<file path="src/rtl/jk_bank_sequencer.sv">
// -----------------------------------------------------------------------------
// jk_bank_sequencer
// Command-driven controller for an external bank of WIDTH negedge-triggered JK
// flip-flops with active-high async Preset/Clear. It sequences per-bit J/K and
// Preset/Clear to clear, preset, load, count up/down, shift left or hold the
// bank. A shadow copy of the bank state feeds the next-state J/K computation,
// so there is no combinational path through the bank.
//
// Optional feature (macro JK_SEQ_CHECK_EN): one posedge after every shadow
// update the bank Q (q_fb) is compared with q_shadow, and any mismatch sets the
// sticky err flag (cleared only by rst_n). Without the macro the err port is
// absent and q_fb is unused.
//
// Ports:
//   clk, rst_n          clock (controller on posedge), async active-low reset
//   cmd_valid/cmd_ready command handshake, accepted on posedge when both high
//   cmd_op              0 NOP,1 CLEAR,2 PRESET,3 LOAD,4 UP,5 DOWN,6 SHL,7 HOLD
//   cmd_data            LOAD value; bit 0 is the SHL serial-in
//   cmd_len             step count for UP/DOWN/SHL/HOLD
//   q_fb                bank Q outputs (only used by the optional check)
//   jk_j, jk_k          per-bit J/K, change on posedge, sampled by bank on negedge
//   jk_preset, jk_clear per-bit async Preset/Clear (jk_clear forced high in reset)
//   q_shadow            controller's model of the bank state
//   busy, done          command in progress / one-cycle completion pulse
//   err                 sticky mismatch flag (JK_SEQ_CHECK_EN only)
// -----------------------------------------------------------------------------
module jk_bank_sequencer #(
   parameter int unsigned WIDTH     = 4,
   parameter int unsigned LEN_W     = 8,
   parameter int unsigned PULSE_CYC = 2
) (
   input  logic             clk,
   input  logic             rst_n,
   input  logic             cmd_valid,
   output logic             cmd_ready,
   input  logic [2:0]       cmd_op,
   input  logic [WIDTH-1:0] cmd_data,
   input  logic [LEN_W-1:0] cmd_len,
   input  logic [WIDTH-1:0] q_fb,
   output logic [WIDTH-1:0] jk_j,
   output logic [WIDTH-1:0] jk_k,
   output logic [WIDTH-1:0] jk_preset,
   output logic [WIDTH-1:0] jk_clear,
   output logic [WIDTH-1:0] q_shadow,
   output logic             busy,
   output logic             done
`ifdef JK_SEQ_CHECK_EN
   ,
   output logic             err
`endif
);

   localparam int unsigned PC_W = (PULSE_CYC > 1) ? $clog2(PULSE_CYC) : 1;

   localparam logic [2:0] OP_NOP    = 3'd0;
   localparam logic [2:0] OP_CLEAR  = 3'd1;
   localparam logic [2:0] OP_PRESET = 3'd2;
   localparam logic [2:0] OP_LOAD   = 3'd3;
   localparam logic [2:0] OP_UP     = 3'd4;
   localparam logic [2:0] OP_DOWN   = 3'd5;
   localparam logic [2:0] OP_SHL    = 3'd6;

   typedef enum logic [2:0] {
      IDLE    = 3'd0,
      PULSE   = 3'd1,
      RECOVER = 3'd2,
      STEP    = 3'd3,
      FIN     = 3'd4
   } state_e;

   // J/K for one step of op, given the current bank state s and command data d
   function automatic logic [2*WIDTH-1:0] jk_calc(input logic [2:0]       op,
                                                  input logic [WIDTH-1:0] s,
                                                  input logic [WIDTH-1:0] d);
      logic [WIDTH-1:0] j;
      logic [WIDTH-1:0] k;
      logic             run;
      j   = '0;
      k   = '0;
      run = 1'b1;
      case (op)
         OP_LOAD: begin
            j = d;
            k = ~d;
         end
         OP_UP: begin
            for (int i = 0; i < int'(WIDTH); i++) begin
               j[i] = run;
               run  = run & s[i];
            end
            k = j;
         end
         OP_DOWN: begin
            for (int i = 0; i < int'(WIDTH); i++) begin
               j[i] = run;
               run  = run & ~s[i];
            end
            k = j;
         end
         OP_SHL: begin
            j[0] = d[0];
            k[0] = ~d[0];
            for (int i = 1; i < int'(WIDTH); i++) begin
               j[i] = s[i-1];
               k[i] = ~s[i-1];
            end
         end
         default: ;
      endcase
      return {j, k};
   endfunction

   // JK flip-flop characteristic: Q+ = J&~Q | ~K&Q
   function automatic logic [WIDTH-1:0] jk_apply(input logic [WIDTH-1:0] s,
                                                 input logic [WIDTH-1:0] j,
                                                 input logic [WIDTH-1:0] k);
      return (j & ~s) | (~k & s);
   endfunction

   state_e           state, state_n;
   logic [2:0]       op_q, op_n;
   logic [WIDTH-1:0] data_q, data_n;
   logic [LEN_W-1:0] cnt_q, cnt_n;
   logic [PC_W-1:0]  pcnt_q, pcnt_n;
   logic [WIDTH-1:0] shadow_n;
   logic [WIDTH-1:0] j_n, k_n, pre_n, clr_n, clear_q;
   logic             busy_n, done_n, ready_n, upd_n;

   // Bank is held in clear for the whole reset, tracking the shadow reset
   assign jk_clear = rst_n ? clear_q : '1;

   // State and registered outputs
   always_ff @(posedge clk or negedge rst_n) begin
      if (!rst_n) begin
         state     <= IDLE;
         op_q      <= OP_NOP;
         data_q    <= '0;
         cnt_q     <= '0;
         pcnt_q    <= '0;
         q_shadow  <= '0;
         jk_j      <= '0;
         jk_k      <= '0;
         jk_preset <= '0;
         clear_q   <= '0;
         busy      <= 1'b0;
         done      <= 1'b0;
         cmd_ready <= 1'b0;
      end else begin
         state     <= state_n;
         op_q      <= op_n;
         data_q    <= data_n;
         cnt_q     <= cnt_n;
         pcnt_q    <= pcnt_n;
         q_shadow  <= shadow_n;
         jk_j      <= j_n;
         jk_k      <= k_n;
         jk_preset <= pre_n;
         clear_q   <= clr_n;
         busy      <= busy_n;
         done      <= done_n;
         cmd_ready <= ready_n;
      end
   end

   // Next state; outputs are decoded for the state being entered
   always_comb begin
      state_n  = state;
      op_n     = op_q;
      data_n   = data_q;
      cnt_n    = cnt_q;
      pcnt_n   = pcnt_q;
      shadow_n = q_shadow;
      j_n      = '0;
      k_n      = '0;
      pre_n    = '0;
      clr_n    = '0;
      upd_n    = 1'b0;
      busy_n   = 1'b0;
      done_n   = 1'b0;
      ready_n  = 1'b0;

      case (state)
         IDLE: begin
            if (cmd_valid && cmd_ready) begin
               op_n   = cmd_op;
               data_n = cmd_data;
               case (cmd_op)
                  OP_NOP: state_n = FIN;
                  OP_CLEAR, OP_PRESET: begin
                     state_n  = PULSE;
                     pcnt_n   = PC_W'(PULSE_CYC - 1);
                     upd_n    = 1'b1;
                     if (cmd_op == OP_CLEAR) begin
                        clr_n    = '1;
                        shadow_n = '0;
                     end else begin
                        pre_n    = '1;
                        shadow_n = '1;
                     end
                  end
                  OP_LOAD: begin
                     state_n    = STEP;
                     cnt_n      = LEN_W'(1);
                     {j_n, k_n} = jk_calc(cmd_op, q_shadow, cmd_data);
                  end
                  default: begin
                     if (cmd_len == '0) begin
                        state_n = FIN;
                     end else begin
                        state_n    = STEP;
                        cnt_n      = cmd_len;
                        {j_n, k_n} = jk_calc(cmd_op, q_shadow, cmd_data);
                     end
                  end
               endcase
            end
         end
         PULSE: begin
            if (pcnt_q == '0) begin
               state_n = RECOVER;
            end else begin
               pcnt_n = pcnt_q - PC_W'(1);
               clr_n  = (op_q == OP_CLEAR)  ? '1 : '0;
               pre_n  = (op_q == OP_PRESET) ? '1 : '0;
            end
         end
         RECOVER: state_n = FIN;
         STEP: begin
            // Bank has sampled J/K on the negedge inside this step
            shadow_n = jk_apply(q_shadow, jk_j, jk_k);
            upd_n    = 1'b1;
            if (cnt_q == LEN_W'(1)) begin
               state_n = FIN;
            end else begin
               cnt_n      = cnt_q - LEN_W'(1);
               {j_n, k_n} = jk_calc(op_q, shadow_n, data_q);
            end
         end
         FIN:     state_n = IDLE;
         default: state_n = IDLE;
      endcase

      busy_n  = (state_n != IDLE);
      ready_n = (state_n == IDLE);
      done_n  = (state_n == FIN);
   end

`ifdef JK_SEQ_CHECK_EN
   logic chk_pend;

   // Compare bank against shadow one posedge after each shadow update
   always_ff @(posedge clk or negedge rst_n) begin
      if (!rst_n) begin
         chk_pend <= 1'b0;
         err      <= 1'b0;
      end else begin
         chk_pend <= upd_n;
         if (chk_pend && (q_fb != q_shadow)) begin
            err <= 1'b1;
         end
      end
   end
`else
   logic unused_q_fb;
   assign unused_q_fb = ^q_fb;
`endif

endmodule

</file>
<file path="config.mk">
export PLATFORM = asap7
export DESIGN_NAME = jk_bank_sequencer
export DESIGN_NICKNAME = d
export VERILOG_FILES = /design/src/rtl/jk_bank_sequencer.sv
export SDC_FILE = /design/constraint.sdc
export NUM_CORES = 1
export LEC_CHECK = 0
export ABC_AREA = 1
export BUFFER_PORTS_ARGS = -buffer_cell BUFx2_ASAP7_75t_R
export CAP_MARGIN = 20
export CORE_UTILIZATION = 35
export CORNER = TC
export CTS_BUF_LIST = BUFx16f_ASAP7_75t_R
export DETAILED_ROUTE_END_ITERATION = 16
export HOLD_SLACK_MARGIN = 15.0
export PLACE_DENSITY = 0.56
export SYNTH_ARGS = -nofsm -noshare
export SYNTH_HDL_FRONTEND = slang
export SYNTH_SLANG_ARGS = --single-unit
export TNS_END_PERCENT = 100
</file>
<file path="constraint.sdc">
# times in ps, capacitances in fF
create_clock -name clk -period 275 [get_ports clk]
set_clock_uncertainty 10 [all_clocks]
set_input_delay 41.25 -clock clk [delete_from_list [all_inputs] [get_ports clk]]
set_output_delay 41.25 -clock clk [all_outputs]
set_load 10 [all_outputs]
</file>
<file path="asap7_excerpts/config.mk">
# From asap7/config.mk (excerpt)
# The design's config.mk overrides what is set with ?=.
export DONT_USE_CELLS          = *x1p*_ASAP7* *xp*_ASAP7*
export DONT_USE_CELLS          += SDF* ICG*
export PLACE_DENSITY ?= 0.60
export MIN_ROUTING_LAYER       ?= M2
export MIN_CLK_ROUTING_LAYER   ?= M4
export MAX_ROUTING_LAYER       ?= M7
</file>
<file path="asap7_excerpts/tech.lef">
# From asap7/lef/asap7_tech_1x_201209.lef (excerpt)
LAYER M2
  TYPE ROUTING ;
  DIRECTION HORIZONTAL ;
  WIDTH 0.018 ;
  PITCH 0.045 0.036 ;
END M2
LAYER M3
  TYPE ROUTING ;
  DIRECTION VERTICAL ;
  PITCH 0.036 ;
  WIDTH 0.018 ;
END M3
LAYER M4
  TYPE ROUTING ;
  DIRECTION HORIZONTAL ;
  PITCH 0.048 ;
  WIDTH 0.024 ;
END M4
LAYER M5
  TYPE ROUTING ;
  DIRECTION VERTICAL ;
  PITCH 0.048 ;
  WIDTH 0.024 ;
END M5
LAYER M6
  TYPE ROUTING ;
  DIRECTION HORIZONTAL ;
  PITCH 0.064 ;
  WIDTH 0.032 ;
END M6
LAYER M7
  TYPE ROUTING ;
  DIRECTION VERTICAL ;
  PITCH 0.064 ;
  WIDTH 0.032 ;
  TYPE ROUTING ;
  DIRECTION VERTICAL ;
END M7
# From asap7/lef/asap7sc7p5t_28_R_1x_220121a.lef (excerpt)
SITE asap7sc7p5t
  CLASS CORE ;
  SIZE 0.054 BY 0.270 ;
END asap7sc7p5t
</file>
<file path="asap7_excerpts/setRC.tcl">
# From asap7/setRC.tcl (excerpt)
# kohm/um and fF/um, for estimates until the routed wires are extracted.
set_layer_rc -layer M2 -resistance 4.62311E-02 -capacitance 1.84542E-01
set_layer_rc -layer M3 -resistance 3.63251E-02 -capacitance 1.53955E-01
set_layer_rc -layer M4 -resistance 2.03083E-02 -capacitance 1.89434E-01
set_layer_rc -layer M5 -resistance 1.93005E-02 -capacitance 1.71593E-01
set_layer_rc -layer M6 -resistance 1.18619E-02 -capacitance 1.76146E-01
set_layer_rc -layer M7 -resistance 1.25311E-02 -capacitance 1.47030E-01
set_wire_rc -signal -resistance 3.23151E-02 -capacitance 1.73323E-01
set_wire_rc -clock -resistance 5.13971E-02 -capacitance 1.44549E-01
</file>
<file path="asap7_excerpts/cells.lib">
/* An excerpt, not the whole library; the values are those that the flow read. Cells: for some kinds
   of gate, the type with the most instances after synthesis of run 1. It also covers part of the
   worst setup path after layout of run 1. Delay tables are given for some arcs of that path, cut to
   the rows and columns near its slews and loads. Units and nominal conditions, the same in each
   file, are given once. Everything else is left out. */
/* asap7/lib/NLDM/asap7sc7p5t_INVBUF_RVT_TT_nldm_220122.lib.gz */
library (asap7sc7p5t_INVBUF_RVT_TT_nldm_211120) {
  delay_model : table_lookup;
  capacitive_load_unit (1,ff);
  leakage_power_unit : "1pW";
  time_unit : "1ps";
  voltage_unit : "1V";
  input_threshold_pct_fall : 50;
  input_threshold_pct_rise : 50;
  nom_temperature : 25;
  nom_voltage : 0.7;
  output_threshold_pct_fall : 50;
  output_threshold_pct_rise : 50;
  slew_lower_threshold_pct_fall : 10;
  slew_lower_threshold_pct_rise : 10;
  slew_upper_threshold_pct_fall : 90;
  slew_upper_threshold_pct_rise : 90;
  operating_conditions (PVT_0P7V_25C) {
    process : 1;
    temperature : 25;
    voltage : 0.7;
  }
  lu_table_template (delay_template_7x7_x1) {
    variable_1 : input_net_transition;
    variable_2 : total_output_net_capacitance;
  }
  cell (BUFx3_ASAP7_75t_R) {
    area : 0.08748;
    pin (Y) {
      direction : output;
      function : "A";
      timing () {
        related_pin : "A";
        timing_sense : positive_unate;
        timing_type : combinational;
        cell_rise (delay_template_7x7_x1) {
          index_1 ("20, 40");
          index_2 ("1.44, 2.88");
          values ( \
            "20.3993, 22.7706", \
            "25.6271, 28.069" \
          );
        }
      }
    }
    pin (A) {
      direction : input;
      capacitance : 0.62959;
      rise_capacitance : 0.62959;
      fall_capacitance : 0.629566;
    }
  }
  cell (INVx1_ASAP7_75t_R) {
    area : 0.04374;
    leakage_power () {
      value : 51.1588;
    }
    pin (Y) {
      direction : output;
      function : "!A";
    }
    pin (A) {
      direction : input;
      capacitance : 0.619928;
      rise_capacitance : 0.619928;
      fall_capacitance : 0.619647;
    }
  }
  cell (INVx2_ASAP7_75t_R) {
    area : 0.05832;
    pin (Y) {
      direction : output;
      function : "!A";
      timing () {
        related_pin : "A";
        timing_sense : negative_unate;
        timing_type : combinational;
        cell_fall (delay_template_7x7_x1) {
          index_1 ("10, 20");
          index_2 ("1.44, 2.88");
          values ( \
            "7.30973, 9.83937", \
            "9.59509, 12.9774" \
          );
        }
      }
    }
    pin (A) {
      direction : input;
      capacitance : 1.19281;
      rise_capacitance : 1.19281;
      fall_capacitance : 1.19161;
    }
  }
}
/* asap7/lib/NLDM/asap7sc7p5t_OA_RVT_TT_nldm_211120.lib.gz */
library (asap7sc7p5t_OA_RVT_TT_nldm_211120) {
  lu_table_template (delay_template_7x7_x1) {
    variable_1 : input_net_transition;
    variable_2 : total_output_net_capacitance;
  }
  cell (OA21x2_ASAP7_75t_R) {
    area : 0.10206;
    pin (Y) {
      direction : output;
      function : "(A1 * B) + (A2 * B)";
      timing () {
        related_pin : "A2";
        timing_sense : positive_unate;
        timing_type : combinational;
        cell_fall (delay_template_7x7_x1) {
          index_1 ("5, 10");
          index_2 ("1.44, 2.88, 5.76");
          values ( \
            "23.7496, 27.2029, 32.9431", \
            "25.1128, 28.5773, 34.3032" \
          );
        }
      }
    }
    pin (A1) {
      direction : input;
      capacitance : 0.554684;
      rise_capacitance : 0.547145;
      fall_capacitance : 0.554684;
    }
    pin (A2) {
      direction : input;
      capacitance : 0.584891;
      rise_capacitance : 0.583924;
      fall_capacitance : 0.584891;
    }
    pin (B) {
      direction : input;
      capacitance : 0.572654;
      rise_capacitance : 0.572654;
      fall_capacitance : 0.565111;
    }
  }
  cell (OAI21x1_ASAP7_75t_R) {
    area : 0.11664;
    leakage_power () {
      value : 140.085;
    }
    pin (Y) {
      direction : output;
      function : "(!A1 * !A2) + (!B)";
    }
    pin (A1) {
      direction : input;
      capacitance : 1.1124;
      rise_capacitance : 1.1124;
      fall_capacitance : 1.09705;
    }
    pin (A2) {
      direction : input;
      capacitance : 0.952497;
      rise_capacitance : 0.952497;
      fall_capacitance : 0.952422;
    }
    pin (B) {
      direction : input;
      capacitance : 1.25069;
      rise_capacitance : 1.24855;
      fall_capacitance : 1.25069;
    }
  }
}
/* asap7/lib/NLDM/asap7sc7p5t_SEQ_RVT_TT_nldm_220123.lib */
library (asap7sc7p5t_SEQ_RVT_TT_nldm_220123) {
  lu_table_template (delay_template_7x7) {
    variable_1 : input_net_transition;
    variable_2 : total_output_net_capacitance;
  }
  cell (DFFASRHQNx1_ASAP7_75t_R) {
    area : 0.37908;
    leakage_power () {
      value : 288.555;
    }
    pin (QN) {
      direction : output;
      function : "IQN";
      timing () {
        related_pin : "CLK";
        timing_sense : non_unate;
        timing_type : rising_edge;
        cell_fall (delay_template_7x7) {
          index_1 ("5, 10, 20");
          index_2 ("1.44, 2.88, 5.76");
          values ( \
            "58.133, 67.2161, 80.6453", \
            "59.8579, 68.9454, 82.3745", \
            "63.2169, 72.3062, 85.7377" \
          );
        }
      }
    }
    pin (CLK) {
      direction : input;
      capacitance : 0.462899;
      rise_capacitance : 0.462899;
      fall_capacitance : 0.461096;
    }
    pin (D) {
      direction : input;
      capacitance : 0.561679;
      rise_capacitance : 0.561679;
      fall_capacitance : 0.558755;
    }
    pin (RESETN) {
      direction : input;
      capacitance : 0.73979;
      rise_capacitance : 0.73979;
      fall_capacitance : 0.737324;
    }
    pin (SETN) {
      direction : input;
      capacitance : 1.07945;
      rise_capacitance : 1.07724;
      fall_capacitance : 1.07945;
    }
    ff (IQN,IQNN) {
      clear : "!SETN";
      clocked_on : "CLK";
      next_state : "!D";
      preset : "!RESETN";
    }
  }
}
/* asap7/lib/NLDM/asap7sc7p5t_SIMPLE_RVT_TT_nldm_211120.lib.gz */
library (asap7sc7p5t_SIMPLE_RVT_TT_nldm_211120) {
  lu_table_template (delay_template_7x7_x1) {
    variable_1 : input_net_transition;
    variable_2 : total_output_net_capacitance;
  }
  cell (NAND2x1_ASAP7_75t_R) {
    area : 0.08748;
    leakage_power () {
      value : 91.2355;
    }
    pin (Y) {
      direction : output;
      function : "(!A) + (!B)";
    }
    pin (A) {
      direction : input;
      capacitance : 0.990183;
      rise_capacitance : 0.990183;
      fall_capacitance : 0.953971;
    }
    pin (B) {
      direction : input;
      capacitance : 0.990331;
      rise_capacitance : 0.988843;
      fall_capacitance : 0.990331;
    }
  }
  cell (NAND3x2_ASAP7_75t_R) {
    area : 0.2916;
    pin (Y) {
      direction : output;
      function : "(!A) + (!B) + (!C)";
      timing () {
        related_pin : "C";
        timing_sense : negative_unate;
        timing_type : combinational;
        cell_rise (delay_template_7x7_x1) {
          index_1 ("10, 20");
          index_2 ("1.44, 2.88, 5.76");
          values ( \
            "16.2446, 19.3712, 25.4416", \
            "19.8865, 22.8768, 28.9642" \
          );
        }
      }
    }
    pin (A) {
      direction : input;
      capacitance : 2.64384;
      rise_capacitance : 2.63564;
      fall_capacitance : 2.64384;
    }
    pin (B) {
      direction : input;
      capacitance : 2.58437;
      rise_capacitance : 2.58437;
      fall_capacitance : 2.48256;
    }
    pin (C) {
      direction : input;
      capacitance : 2.38467;
      rise_capacitance : 2.38467;
      fall_capacitance : 2.26772;
    }
  }
  cell (NOR2x1_ASAP7_75t_R) {
    area : 0.08748;
    leakage_power () {
      value : 82.0628;
    }
    pin (Y) {
      direction : output;
      function : "(!A * !B)";
    }
    pin (A) {
      direction : input;
      capacitance : 1.00136;
      rise_capacitance : 0.963743;
      fall_capacitance : 1.00136;
    }
    pin (B) {
      direction : input;
      capacitance : 1.01718;
      rise_capacitance : 1.01718;
      fall_capacitance : 1.01471;
    }
  }
  cell (OR3x1_ASAP7_75t_R) {
    area : 0.08748;
    pin (Y) {
      direction : output;
      function : "(A) + (B) + (C)";
      timing () {
        related_pin : "A";
        timing_sense : positive_unate;
        timing_type : combinational;
        cell_fall (delay_template_7x7_x1) {
          index_1 ("10, 20, 40, 80");
          index_2 ("0.72, 1.44");
          values ( \
            "26.7856, 30.3813", \
            "29.6559, 33.2429", \
            "35.1281, 38.7962", \
            "43.2963, 47.0516" \
          );
        }
      }
    }
    pin (A) {
      direction : input;
      capacitance : 0.591509;
      rise_capacitance : 0.591509;
      fall_capacitance : 0.589412;
    }
    pin (B) {
      direction : input;
      capacitance : 0.553062;
      rise_capacitance : 0.541743;
      fall_capacitance : 0.553062;
    }
    pin (C) {
      direction : input;
      capacitance : 0.553348;
      rise_capacitance : 0.540973;
      fall_capacitance : 0.553348;
    }
  }
}
</file>
Yosys cells after proc, flatten, opt, wreduce, memory -nomap -nowiden

Index checks and enable logic that the tools add are counted.

Flip-flop bits (word level): 42
Bits in latches: 0
Memory bits (writable): 0
ROM bits: 0
Input bits: 22
Output and inout bits: 23
Logic and storage cells: 119
Memories: 0

Add/sub/neg operators: 2
$mul: 0
Div/mod/pow operators: 0
Magnitude comparators: 0
Equal/unequal tests: 22
Shifts and indexed selects: 0
Mux-type cells: 45
Bitwise logic cells: 23
Reduce and logical (&&, ||, !) cells: 14

Operator list:

| cell                                                                | number |
|---|---|
| 4-bit two-way mux                                                   | 19 |
| 4-bit one-hot mux with 2 select lines                               | 7 |
| 4-bit one-hot mux with 4 select lines                               | 2 |
| 8-bit one-hot mux with 2 select lines                               | 2 |
| 8-bit two-way mux                                                   | 3 |
| 4-bit one-hot mux with 3 select lines                               | 2 |
| 3-bit == test (second input constant)                               | 7 |
| 3-bit by 2-bit == test with 1-bit output (second input constant)    | 6 |
| 4-bit NOT                                                           | 4 |
| 3-bit two-way mux                                                   | 4 |
| 3-bit one-hot mux with 4 select lines                               | 1 |
| 3-bit by 1-bit == test with 1-bit output (second input constant)    | 3 |
| 3-bit zero test                                                     | 3 |
| 3-bit one-hot mux with 3 select lines                               | 1 |
| 1-bit bitwise AND                                                   | 8 |
| 4-bit bitwise AND                                                   | 2 |
| 8-bit by 1-bit == test with 1-bit output (second input constant)    | 1 |
| 8-bit zero test                                                     | 1 |
| 1-bit NOT                                                           | 8 |
| 8-bit by 1-bit subtractor with 8-bit output (second input constant) | 1 |
| 2-bit inequality test (second input constant)                       | 3 |
| 3-bit AND reduction                                                 | 2 |
| 5-bit AND reduction                                                 | 1 |
| 4-bit bitwise OR                                                    | 1 |
| 11 further kinds                                                    | 14 |

Longest topological paths before layout

Gate-level depths: netlist of run 1.

Depth after elaboration: 9
Depth in mapped cells: 10

Least setup slack after synthesis of run 1

Ideal clock, no wire load.

Path type: register to register
From: reg q_shadow[0]
To: reg jk_j[3]
Setup time: 22.4 ps
Data arrival time: 246.6 ps
Required time: 242.6 ps
Slack: -4.0 ps
Cell stages (with the launch flop): 9
Path buffers: 0
Clock period less this slack: 279.0 ps
Path through: DFFASRHQNx1 INVx2 NAND2x1 NAND2x1 AND2x2 AOI21x1 NOR2x1 OAI21x1 NAND2x1

Word-level cells in the longest chain between the ends: 9
Elaborated cells on any way between the ends: 21

Ends and longest elaborated chain:

| what                                      | line | RTL |
|---|---|---|
| start: declaration                        | 44   | `output logic [WIDTH-1:0] q_shadow,` |
| start signal: assignment                  | 154  | `q_shadow <= shadow_n;` |
| 4-bit NOT                                 | 117  | `return (j & ~s) \| (~k & s);` |
| 4-bit bitwise AND                         | 117  |  |
| 4-bit bitwise OR                          | 117  |  |
| 1-bit NOT                                 | 96   | `run = run & ~s[i];` |
| 1-bit bitwise AND (2 in series)           | 96   |  |
| 4-bit one-hot mux with 4 select lines     | 81   | `case (op)` |
| 4-bit two-way mux                         | 232  | `if (cnt_q == LEN_W'(1)) begin` |
| 4-bit one-hot mux with 2 select lines (*) | 182  | `case (state)` |
| net j_n[3]                                | 126  | `logic [WIDTH-1:0] j_n, k_n, pre_n, clr_n, clear_q;` |
| end signal: assignment                    | 155  | `jk_j <= j_n;` |
| end: declaration                          | 40   | `output logic [WIDTH-1:0] jk_j,` |

The timed path passes the listed nets; every way through them passes the cells marked *.
A chain may end at the register's enable or synchronous reset.

The excerpt's cells in the synthesized netlist of run 1

Instances and area:

| cell                          | number | area of all instances (um2) |
|---|---|---|
| INVx1                         | 38     | 1.662 |
| NOR2x1                        | 36     | 3.149 |
| DFFASRHQNx1                   | 35     | 13.268 |
| NAND2x1                       | 33     | 2.887 |
| OAI21x1                       | 30     | 3.499 |
| OA21x2                        | 18     | 1.837 |
| INVx2                         | 12     | 0.700 |
| OR3x1                         | 7      | 0.612 |
| BUFx3                         | 3      | 0.262 |
| NAND3x2                       | 2      | 0.583 |
| types not in the excerpt (22) | 106    | 11.868 |
| all cells                     | 320    | 40.328 |

Worst setup path after layout of run 1, arc by arc

With extracted wires. A load is pins plus wire; the timer also models wire resistance, so a delay can differ from the table's value at that load.

Path type: register to register
Launch clock arrival: 39.6 ps

Arcs:

| cell        | timing arc | transitions  | wire delay to the input (ps) | input slew (ps) | load capacitance (fF) | arc delay (ps) | arrival at the output (ps) |
|---|---|---|---|---|---|---|---|
| DFFASRHQNx1 | CLK -> QN  | rise -> fall | 0.0                          | 9.5             | 1.90                  | 62.5           | 102.1 |
| BUFx6f      | A -> Y     | fall -> fall | 0.1                          | 31.6            | 7.50                  | 27.8           | 130.1 |
| NAND3x2     | C -> Y     | fall -> rise | 0.9                          | 14.8            | 5.12                  | 25.6           | 156.6 |
| BUFx3       | A -> Y     | rise -> rise | 0.3                          | 35.8            | 1.87                  | 25.2           | 182.1 |
| INVx2       | A -> Y     | rise -> fall | 0.1                          | 10.8            | 2.40                  | 9.1            | 191.3 |
| BUFx3       | A -> Y     | fall -> fall | 0.2                          | 10.8            | 9.00                  | 27.7           | 219.2 |
| OR3x1       | A -> Y     | fall -> fall | 0.5                          | 26.4            | 0.60                  | 30.8           | 250.5 |
| OA21x2      | B -> Y     | fall -> fall | 0.0                          | 11.2            | 0.61                  | 17.4           | 268.0 |
| OA21x2      | A2 -> Y    | fall -> fall | 0.0                          | 8.4             | 0.62                  | 22.7           | 290.7 |

Data arrival time: 290.8 ps
Required time: 299.2 ps
Slack: 8.5 ps

==> key figures, run 1 <==
Setup path
  – Highest fanout seen on the critical path: 10
  – FF-to-FF End: cnt_q[0]
  – Category of cells accounting for the largest share of critical-path delay: buffers and inverters
  – Category of the critical setup timing path: flop to flop
  – Cell Chain, Critical Path: BUFx6f > NAND3x2 > BUFx3 > INVx2 > BUFx3 > OR3x1 > OA21x2 > OA21x2
  – Flop2flop setup slack: 8 ps
  – Required time of the critical path: 299 ps
  – Data arrival time at the worst-slack endpoint: 291 ps
  – Setup crit start kind: flop
  – Number of buffers and inverters on the critical path: 4
  – Startpoint of the worst-slack reg-to-reg timing path: done
  – Register-to-Register Path Depth: 8
  – Critical Path End Type: flop
  – Levels on crit path: 8
  – Critical path's slowest cell: DFFASRHQNx1
  – Delay of the slowest critical-path stage: 63 ps

STA
  – Hold Vio Cnt, Final: 0
  – Max-slew violation count: 0
  – Minimum period implied by the final worst setup slack: 266.5 ps
  – Max transition margin: 0.6406
  – RSZ-0062 raised after global routing: false
  – Post-route worst hold slack: 17.09 ps
  – Timing-limited maximum frequency: 3752 MHz
  – Worst-Margin Slew: 115.0 ps
  – Setup_tns: 0 ps
  – Final setup vio count: 0
  – Tcrit/Tclk final: 0.9692

Drt
  – Post-route antenna net violation count: 0
  – Violation count after the first detailed-routing iteration: 51
  – Detailed-route wire length per cell: 1.669 µm
  – Via density per instance: 5.994
  – Number of optimization iterations in the first detailed-route pass: 3
  – Vias after detailed routing: 2991
  – Routed Wire Length: 833 µm
  – Final routed DRC violation total: 0

Synth
  – Register bit count reported by yosys: 35
  – Mapped Area: 40.33 µm²
  – Synth Instances: 320
  – Synthesized area divided by synthesized cell count: 0.1260 µm²
  – Synthesis Warnings: 1
  – Number of different library cells in the post-synthesis netlist: 32
  – Sequential share of the synthesized area: 0.3290

Hold path
  – Worst min-delay path class: primary input to flop
  – Worst hold stages: 2
  – Worst min-delay path startpoint: cmd_data[0]
  – Hold endpoint: data_q[0]

Clocking
  – Hold buffers post-CTS: 0
  – Cell chosen for the clock root: BUFx16f
  – Num CTS Buffers: 5
  – CTS Buffer Depth: 2
  – Clock tree from TritonCTS: built
  – Clock slew seen by the registers of the worst setup and hold paths: 10 ps
  – Clock latency reported for the late side of the worst-skew pair: 41 ps
  – Clock sinks: 35
  – Number of levels the H-tree was split into: 2

Floorplanning
  – Row count: 39
  – Die width: 12.73 µm
  – Chip height: 12.73 µm
  – Count of pins on the block boundary: 45
  – Area inside the core boundary: 112.6 µm²
  – Die Area: 162.2 µm²
  – Effective utilization at floorplan: 0.3582

Placed design
  – Area of placed instances: 48.52 µm²
  – Detail Placement HPWL: 666.4 µm
  – Routability-driven placement congestion ratio: 0.5825
  – Placed cell count: 488
  – Count of port buffers added during placement: 40

Finish
  – Layout net count: 442
  – Final Instance Count excl. Fillers: 499
  – Ratio of cells with drive above 1 in the final layout: 0.3420
  – Cell area after layout: 50.72 µm²
  – Area delta synth->final: 25.78%
  – Antenna diode count: 0

Power and ir drop
  – P per Cell Area: 22700 mW/mm²
  – Pleak: 0.03892 µW
  – Largest voltage drop on the vdd net: 10.34 mV

Global route
  – Vias in the first global route: 2737
  – GR Overflow Total: 0
  – Wire length of the first global-routing pass: 1299 µm
  – Maximum number of pins on one net before global-route repair: 36
  – GRT Overall Usage: 0.06273

Flow run
  – Total of max-cap violations: 0

Outcome
  – Result of the run: finished, final reports clean
## cell usage in the layout (no fill, tap or decap), drive strengths merged
master / synthesis / layout
NOR3: 4 / 4
TIEHI: 1 / 35
OA21: 18 / 18
AO21: 19 / 19
AOI21: 13 / 13
OR2: 1 / 1
AND2: 10 / 10
AND3: 12 / 12
BUF: 19 / 83
NAND2: 41 / 41
NAND3: 6 / 6
AOI211: 1 / 1
AO32: 4 / 4
INV: 50 / 53
OR3: 7 / 7
DFFASRHQN: 35 / 35
XNOR2: 1 / 1
AO221: 1 / 1
OAI22: 2 / 2
NOR2: 39 / 39
OAI21: 30 / 30
AOI22: 1 / 1
XOR2: 2 / 2
AO22: 3 / 3
## cell usage after synthesis, drive strengths merged
cell type,count,area [µm²]
OA21,18,1.837
DFFASRHQN,35,13.27
BUF,19,1.852
OR3,7,0.6124
AOI211,1,0.1750
NAND2,41,4.053
TIEHI,1,0.04374
NAND3,6,1.225
AND2,10,0.9331
AO22,3,0.3937
OAI21,30,3.499
AO21,19,1.662
AO221,1,0.1458
XNOR2,1,0.1604
AO32,4,0.4666
OR2,1,0.08748
NOR2,39,3.587
AOI22,1,0.1458
INV,50,2.362
NOR3,4,0.6415
AND3,12,1.050
OAI22,2,0.2916
AOI21,13,1.516
XOR2,2,0.3208
## cell type report
| class | instances | area (µm²) |
|---|---|---|
| multi-input combinational | 215 | 22.92 |
| tie | 35 | 1.531 |
| sequential | 35 | 13.27 |
| tap | 78 | 2.274 |
| inverter | 50 | 2.377 |
| timing repair buffer | 78 | 6.590 |
| fill | 606 | 61.86 |
| clock inverter | 3 | 0.1604 |
| clock buffer | 5 | 1.604 |
## per-layer routing
metal  global-route usage  part of all wire  vias to the layer above  wire length (µm)
M4                0.01978             0.073                       22                61
M3                 0.1233              0.49                      139               405
M7                      0                 0                        -                 0
M5                0.01589             0.019                        0                16
M6                      0                 0                        0                 0
M2                 0.1475              0.42                     1640               350
M1                      -                 -                     1190                 -
## state kept, by name (all words and copies together) (netlist names), 2 cells and up
| signal | cells |
|---|---|
| op_q | 3 |
| jk_j | 4 |
| cnt_q | 8 |
| q_shadow | 4 |
| state | 2 |
| data_q | 4 |
| jk_k | 4 |
## kinds of logic (layout without fill, tap and decap cells)
logic type / count (synthesis) / count (layout) / synth area share
flip-flops: 35 / 35 / 0.3290
other: 1 / 35 / 0.001085
AO/OA/AOI/OAI: 92 / 92 / 0.2513
XOR/XNOR: 3 / 3 / 0.01193
AND/OR/NAND/NOR: 120 / 120 / 0.3022
buffers and inverters: 69 / 136 / 0.1045
## where the power goes
group / switching (µW) / internal (µW)
Combinational: 428 / 262
Sequential: 49.0 / 220
Clock: 64.9 / 128
## worst max path at each step
| stage | start | slack (ps) | end |
|---|---|---|---|
| after floorplan | q_shadow[0] | 2 | jk_j[3] |
| after global placement | state[0] | 4 | cmd_ready |
| after detailed placement | state[0] | 2 | cmd_ready |
| after CTS | state[0] | 4 | cmd_ready |
| after global routing | done | 0.08 | cnt_q[0] |
| final | done | 8 | cnt_q[0] |
## metrics by stage
stage / worst slack (ps) / util / total power (µW)
after CTS: 4.102 / 0.4472 / 1148
after floorplan: 1.959 / - / 821.0
final: 8.467 / 0.4505 / 1151
after detailed placement: 2.080 / 0.4310 / 951.6
after global placement: 4.306 / 0.4310 / 946.3
after global routing: 0.07622 / 0.4505 / 1195
## timing repair
action | in CTS | in global routing
setup endpoints to repair | 1 | 5
setup buffers | 0 | 2
pin swaps | 0 | 1
cloned | 0 | 1
gates resized for setup | 1 | 2
(Power assumes the default switching activity.)
==> run 2, diff against run 1 <==
- CTS_BUF_LIST: BUFx16f_ASAP7_75t_R -> BUFx4_ASAP7_75t_R
- PLACE_DENSITY: 0.56 -> 0.57
==> key figures, run 2 (synthesis results as in run 1) <==
STA
  – Hold Vio Cnt, Final: 0
  – Timing-limited maximum frequency: 3767 MHz
  – RSZ-0062 raised after global routing: false
  – Minimum period implied by the final worst setup slack: 265.5 ps
  – Max-slew violation count: 0
  – Max transition margin: 0.6521
  – Final setup vio count: 0
  – Setup_tns: 0 ps
  – Worst-Margin Slew: 111.3 ps
  – Tcrit/Tclk final: 0.9653

Clocking
  – Num CTS Buffers: 5
  – Clock latency reported for the late side of the worst-skew pair: 56 ps
  – CTS Buffer Depth: 2
  – Cell chosen for the clock root: BUFx4
  – Number of levels the H-tree was split into: 2
  – Clock tree from TritonCTS: built
  – Clock sinks: 35
  – Clock slew seen by the registers of the worst setup and hold paths: 22 ps

Finish
  – Top library cells by usage in the layout, fill and taps aside: BUFx2 (51), INVx1 (37), NOR2x1 (36), DFFASRHQNx1 (35), TIEHIx1 (35)
  – Utilization after layout: 0.4465
  – Area occupied by multi-input gates: 22.86 µm²
  – Register name with the most flops: cnt_q
  – Layout net count: 452
  – Ratio of cells with drive above 1 in the final layout: 0.3596
  – Leading cell type in the layout, fill and taps excluded: BUFx2
  – Area delta synth->final: 24.66%
  – Total of fill cells in the finished design: 625
  – Antenna diode count: 0
  – Flip-flop count of the largest register after layout: 8
  – Register area: 13.27 µm²

Power and ir drop
  – Pleak: 0.03726 µW
  – P per Cell Area: 20780 mW/mm²
  – Largest voltage drop on the vdd net: 6.215 mV

Drt
  – Routed Wire Length: 827 µm
  – Final routed DRC violation total: 0
  – Detailed-route wire length per cell: 1.625 µm
  – Via density per instance: 5.807
  – Vias after detailed routing: 2956
  – Number of optimization iterations in the first detailed-route pass: 3
  – Violation count after the first detailed-routing iteration: 58
  – Post-route antenna net violation count: 0

Global route
  – GRT Overall Usage: 0.06450
  – Wire length of the first global-routing pass: 1334 µm
  – Maximum number of pins on one net before global-route repair: 36
  – GR Overflow Total: 0
  – Vias in the first global route: 2730

Floorplanning
  – Die Area: 162.2 µm²
  – Effective utilization at floorplan: 0.3582
  – Row count: 39
  – Area inside the core boundary: 112.6 µm²
  – Count of pins on the block boundary: 45
  – Die width: 12.73 µm
  – Chip height: 12.73 µm

Setup path
  – Delay of the slowest critical-path stage: 67 ps
  – Category of the critical setup timing path: flop to flop
  – Critical path's slowest cell: DFFASRHQNx1
  – Flop2flop setup slack: 10 ps
  – Highest fanout seen on the critical path: 7
  – Critical Path End Type: flop
  – Setup crit start kind: flop
  – Cell Chain, Critical Path: BUFx6f > NAND3x2 > OAI21x1 > OAI21x1 > INVx1 > NAND2x2 > NOR2x1 > AOI21x1
  – Most Frequent Cell on Critical Path: OAI21x1
  – Required time of the critical path: 303 ps
  – Data arrival time at the worst-slack endpoint: 294 ps

Placed design
  – Routability-driven placement congestion ratio: 0.5759
  – Count of port buffers added during placement: 40
  – Detail Placement HPWL: 678.8 µm

Flow run
  – Total of max-cap violations: 0

Hold path
  – Worst min-delay path class: primary input to flop

Outcome
  – Result of the run: finished, final reports clean
run 2: cell count changes in the layout (fill, tap and decap cells not counted):
| cell | previous run | this run |
|---|---|---|
| BUFx4f | 0 | 1 |
| BUFx4 | 0 | 6 |
| INVx1 | 39 | 37 |
| NOR2x2 | 4 | 3 |
| BUFx6f | 6 | 4 |
| BUFx2 | 40 | 51 |
| INVx2 | 13 | 14 |
| BUFx16f | 5 | 0 |
| NOR2x1 | 35 | 36 |
run 2: worst max-delay path, delay by kind of cell (launching register included):
kind / cells / cell delay (ps)
AO/OA/AOI/OAI: 3 / 47
buffers and inverters: 2 / 48
flip-flops: 1 / 67
AND/OR/NAND/NOR: 3 / 74
run 2: final cells by class:
class                   count  area share
clock inverters             2    0.002320
flip-flops and latches     35      0.2639
well taps                  78     0.04524
inverters                  50     0.04756
clock buffers               6     0.01218
repair buffers             88      0.1436
tie cells                  35     0.03045
multi-input cells         215      0.4548
run 2: path summary, 6_finish.rpt:
path / start / endpoint / cells past startpoint
worst max-delay path: done / cnt_q[7] / 8
worst min-delay path: cmd_data[3] / data_q[3] / 3
worst max register to register: done / cnt_q[7] / 8
worst min register to register: pcnt_q / pcnt_q / 1
max in group asynchronous: rst_n / jk_j[0] / 3
min in group asynchronous: rst_n / cmd_ready / 3
run 2: through the flow:
step / cell area [µm²] / hold WS, ps / setup slack [ps] / power (µW) / cells
2_1_floorplan: 41.83 / 10.09 / 1.959 / 821.0 / 354
3_3_place_gp: 48.29 / 51.36 / 4.379 / 941.4 / 486
3_5_place_dp: 48.29 / 52.23 / 1.834 / 946.5 / 486
4_1_cts: 49.99 / 15.42 / 0.07855 / 1047 / 507
5_1_grt: 50.27 / 15.41 / 0.2181 / 1090 / 509
6_report: 50.27 / 17.48 / 9.536 / 1045 / 509
run 2: metal layers:
metal	GRT usage	vias to the layer above	wire [µm]
M2	0.1512	1603	347
M7	0	-	0
M6	0	0	0
M4	0.01831	22	52
M3	0.1297	121	411
M1	-	1210	-
M5	0.01513	0	15
run 2: timing repair:
item | CTS | global route
hold buffers | 12 | 0
endpoints found under the setup margin | 1 | 7
setup buffers | 1 | 2
pin swaps | 0 | 1
resized for setup | 1 | 3
endpoints found under the hold margin | 22 | 0
run 2: where the power goes:
| group | switching [µW] | leakage [µW] | internal (µW) |
|---|---|---|---|
| combinational | 426 | 0.0307 | 260 |
| clock | 52.2 | 0.000819 | 41.1 |
| sequential | 47.5 | 0.00577 | 218 |
| total | 525 | 0.0373 | 519 |
==> run 3, diff against run 2 <==
- SETUP_SLACK_MARGIN: not set -> 50.0
==> key figures, run 3 (synthesis results as in run 1) <==
Outcome
  – Result of the run: finished, final reports clean

STA
  – Max-slew violation count: 0
  – Timing-limited maximum frequency: 3759 MHz
  – Max transition margin: 0.6548
  – Setup slack of the critical path after layout: 8.962 ps
  – RSZ-0062 raised after global routing: true
  – Final setup vio count: 0
  – Worst-Margin Slew: 110.4 ps
  – Setup_tns: 0 ps
  – Post-route worst hold slack: 15.60 ps
  – Minimum period implied by the final worst setup slack: 266.0 ps
  – Tcrit/Tclk final: 0.9674
  – Hold Vio Cnt, Final: 0

Setup path
  – Cell Chain, Critical Path: BUFx3 > NAND3x2 > NOR2x2 > INVx3 > AO21x1 > BUFx6f > NAND2x1 > OAI21x1
  – Setup crit start kind: flop
  – FF-to-FF End: q_shadow[1]
  – Critical path's slowest cell: DFFASRHQNx1
  – Flop2flop setup slack: 9 ps
  – Required time of the critical path: 302 ps
  – Startpoint of the worst-slack reg-to-reg timing path: state[1]
  – Highest fanout seen on the critical path: 8
  – Delay of the slowest critical-path stage: 68 ps
  – Category of the critical setup timing path: flop to flop
  – Register-to-Register Path Depth: 8
  – Critical Path End Type: flop
  – Data arrival time at the worst-slack endpoint: 293 ps

Floorplanning
  – Row count: 39
  – Count of pins on the block boundary: 45
  – Chip height: 12.73 µm
  – Area inside the core boundary: 112.6 µm²
  – Die Area: 162.2 µm²
  – Effective utilization at floorplan: 0.3582
  – Die width: 12.73 µm

Finish
  – Leading cell type in the layout, fill and taps excluded: BUFx3
  – Layout net count: 481
  – Area delta synth->final: 38.69%
  – Antenna diode count: 0
  – Ratio of cells with drive above 1 in the final layout: 0.4435
  – Register name with the most flops: cnt_q
  – Top library cells by usage in the layout, fill and taps aside: BUFx3 (59), DFFASRHQNx1 (35), TIEHIx1 (35), INVx1 (31), NOR2x1 (31)
  – Cell area after layout: 55.93 µm²
  – Flip-flop count of the largest register after layout: 8

Flow run
  – Total of max-cap violations: 0

Placed design
  – Count of port buffers added during placement: 40
  – Area of placed instances: 49.50 µm²
  – Detail Placement HPWL: 683.6 µm
  – Placement-stage worst setup slack: 0.7263 ps
  – Routability-driven placement congestion ratio: 0.5575

Clocking
  – Cell chosen for the clock root: BUFx4
  – Clock tree from TritonCTS: built
  – Number of levels the H-tree was split into: 2
  – CTS Buffer Depth: 2
  – Num CTS Buffers: 5
  – Clock slew seen by the registers of the worst setup and hold paths: 23 ps
  – Clock sinks: 35
  – Clock latency reported for the late side of the worst-skew pair: 56 ps

Drt
  – Number of optimization iterations in the first detailed-route pass: 2
  – Final routed DRC violation total: 0
  – Detailed-route wire length per cell: 1.641 µm
  – Violation count after the first detailed-routing iteration: 49
  – Sum of routed wire segments on M2: 354 µm
  – Routed Wire Length: 883 µm
  – Via density per instance: 5.974
  – Routed length on M4: 59 µm
  – Post-route antenna net violation count: 0
  – Detail Route M3 WL: 454 µm
  – Vias after detailed routing: 3214

Global route
  – Wire length of the first global-routing pass: 1418 µm
  – GR Overflow Total: 0
  – Maximum number of pins on one net before global-route repair: 36
  – Vias in the first global route: 2952
  – GRT Overall Usage: 0.06722

Hold path
  – Worst min-delay path class: primary input to asynchronous set/reset pin

Power and ir drop
  – Largest voltage drop on the vdd net: 9.045 mV
  – P per Cell Area: 21800 mW/mm²
  – Pleak: 0.04779 µW
[run 3: changes by cell type in the layout (fill, tap and decap cells not counted), moves of 2 or more]
cell     before  now
BUFx12f       0    3
BUFx4f        1    3
BUFx3        32   59
BUFx2        51   29
AND2x2        9    7
NOR2x2        3    8
AND2x4        1    3
NOR2x1       36   31
INVx1        37   31
NAND2x2       9   17
BUFx6f        4   23
INVx3         1    3
INVx4         0    2
NAND2x1      32   24
[run 3: worst max-delay path by stage]
stage	start	endpoint	cells after the start
6_report	state[1]	q_shadow[1]	8
2_1_floorplan	state[0]	cnt_q[7]	7
3_5_place_dp	state[1]	cnt_q[7]	7
4_1_cts	state[0]	cmd_ready	8
3_3_place_gp	state[1]	cnt_q[7]	7
5_1_grt	state[0]	cnt_q[7]	7
[run 3: area by class of cell]
cell class / instances / area (µm²)
clock inverters: 1 / 0.05832
tie cells: 35 / 1.531
multi-input cells: 215 / 23.75
inverters: 50 / 2.566
well taps: 78 / 2.274
repair buffers: 117 / 11.77
clock buffers: 7 / 0.7144
flip-flops and latches: 35 / 13.27
fillers: 613 / 56.66
[run 3: worst max-delay path, delay by kind of cell (launching register included)]
kind	cells	cell delay [ps]
AO/OA/AOI/OAI	2	31
AND/OR/NAND/NOR	3	63
flip-flops	1	68
buffers and inverters	3	71
[run 3: layer usage]
metal  GRT usage  part of all wire  up-vias
M1             -                 -     1268
M2        0.1552              0.40     1774
M3        0.1413              0.51      148
M4       0.01855             0.067       24
M5       0.01059             0.016        0
M6             0                 0        0
M7             0                 0        -
[run 3: per-stage QoR]
stage	total power, µW	cells	util
after floorplan	842.7	354	-
after global placement	968.5	493	0.4397
after detailed placement	974.1	493	0.4397
after CTS	1162	525	0.4788
after global routing	1265	538	0.4968
final	1219	538	0.4968
[run 3: repair_timing]
item | CTS | global route
hold buffers | 10 | 0
pin swaps | 12 | 10
setup endpoints to repair | 51 | 55
setup buffers | 13 | 13
hold endpoints to repair | 13 | 0
cloned | 1 | 0
gates resized for setup | 51 | 24
[run 3: power breakdown]
| part | internal [µW] | switching, µW | total (µW) |
|---|---|---|---|
| sequential | 218 | 50.6 | 268 |
| clock | 46.6 | 50.7 | 97.3 |
| combinational | 379 | 474 | 853 |
| total | 643 | 576 | 1220 |
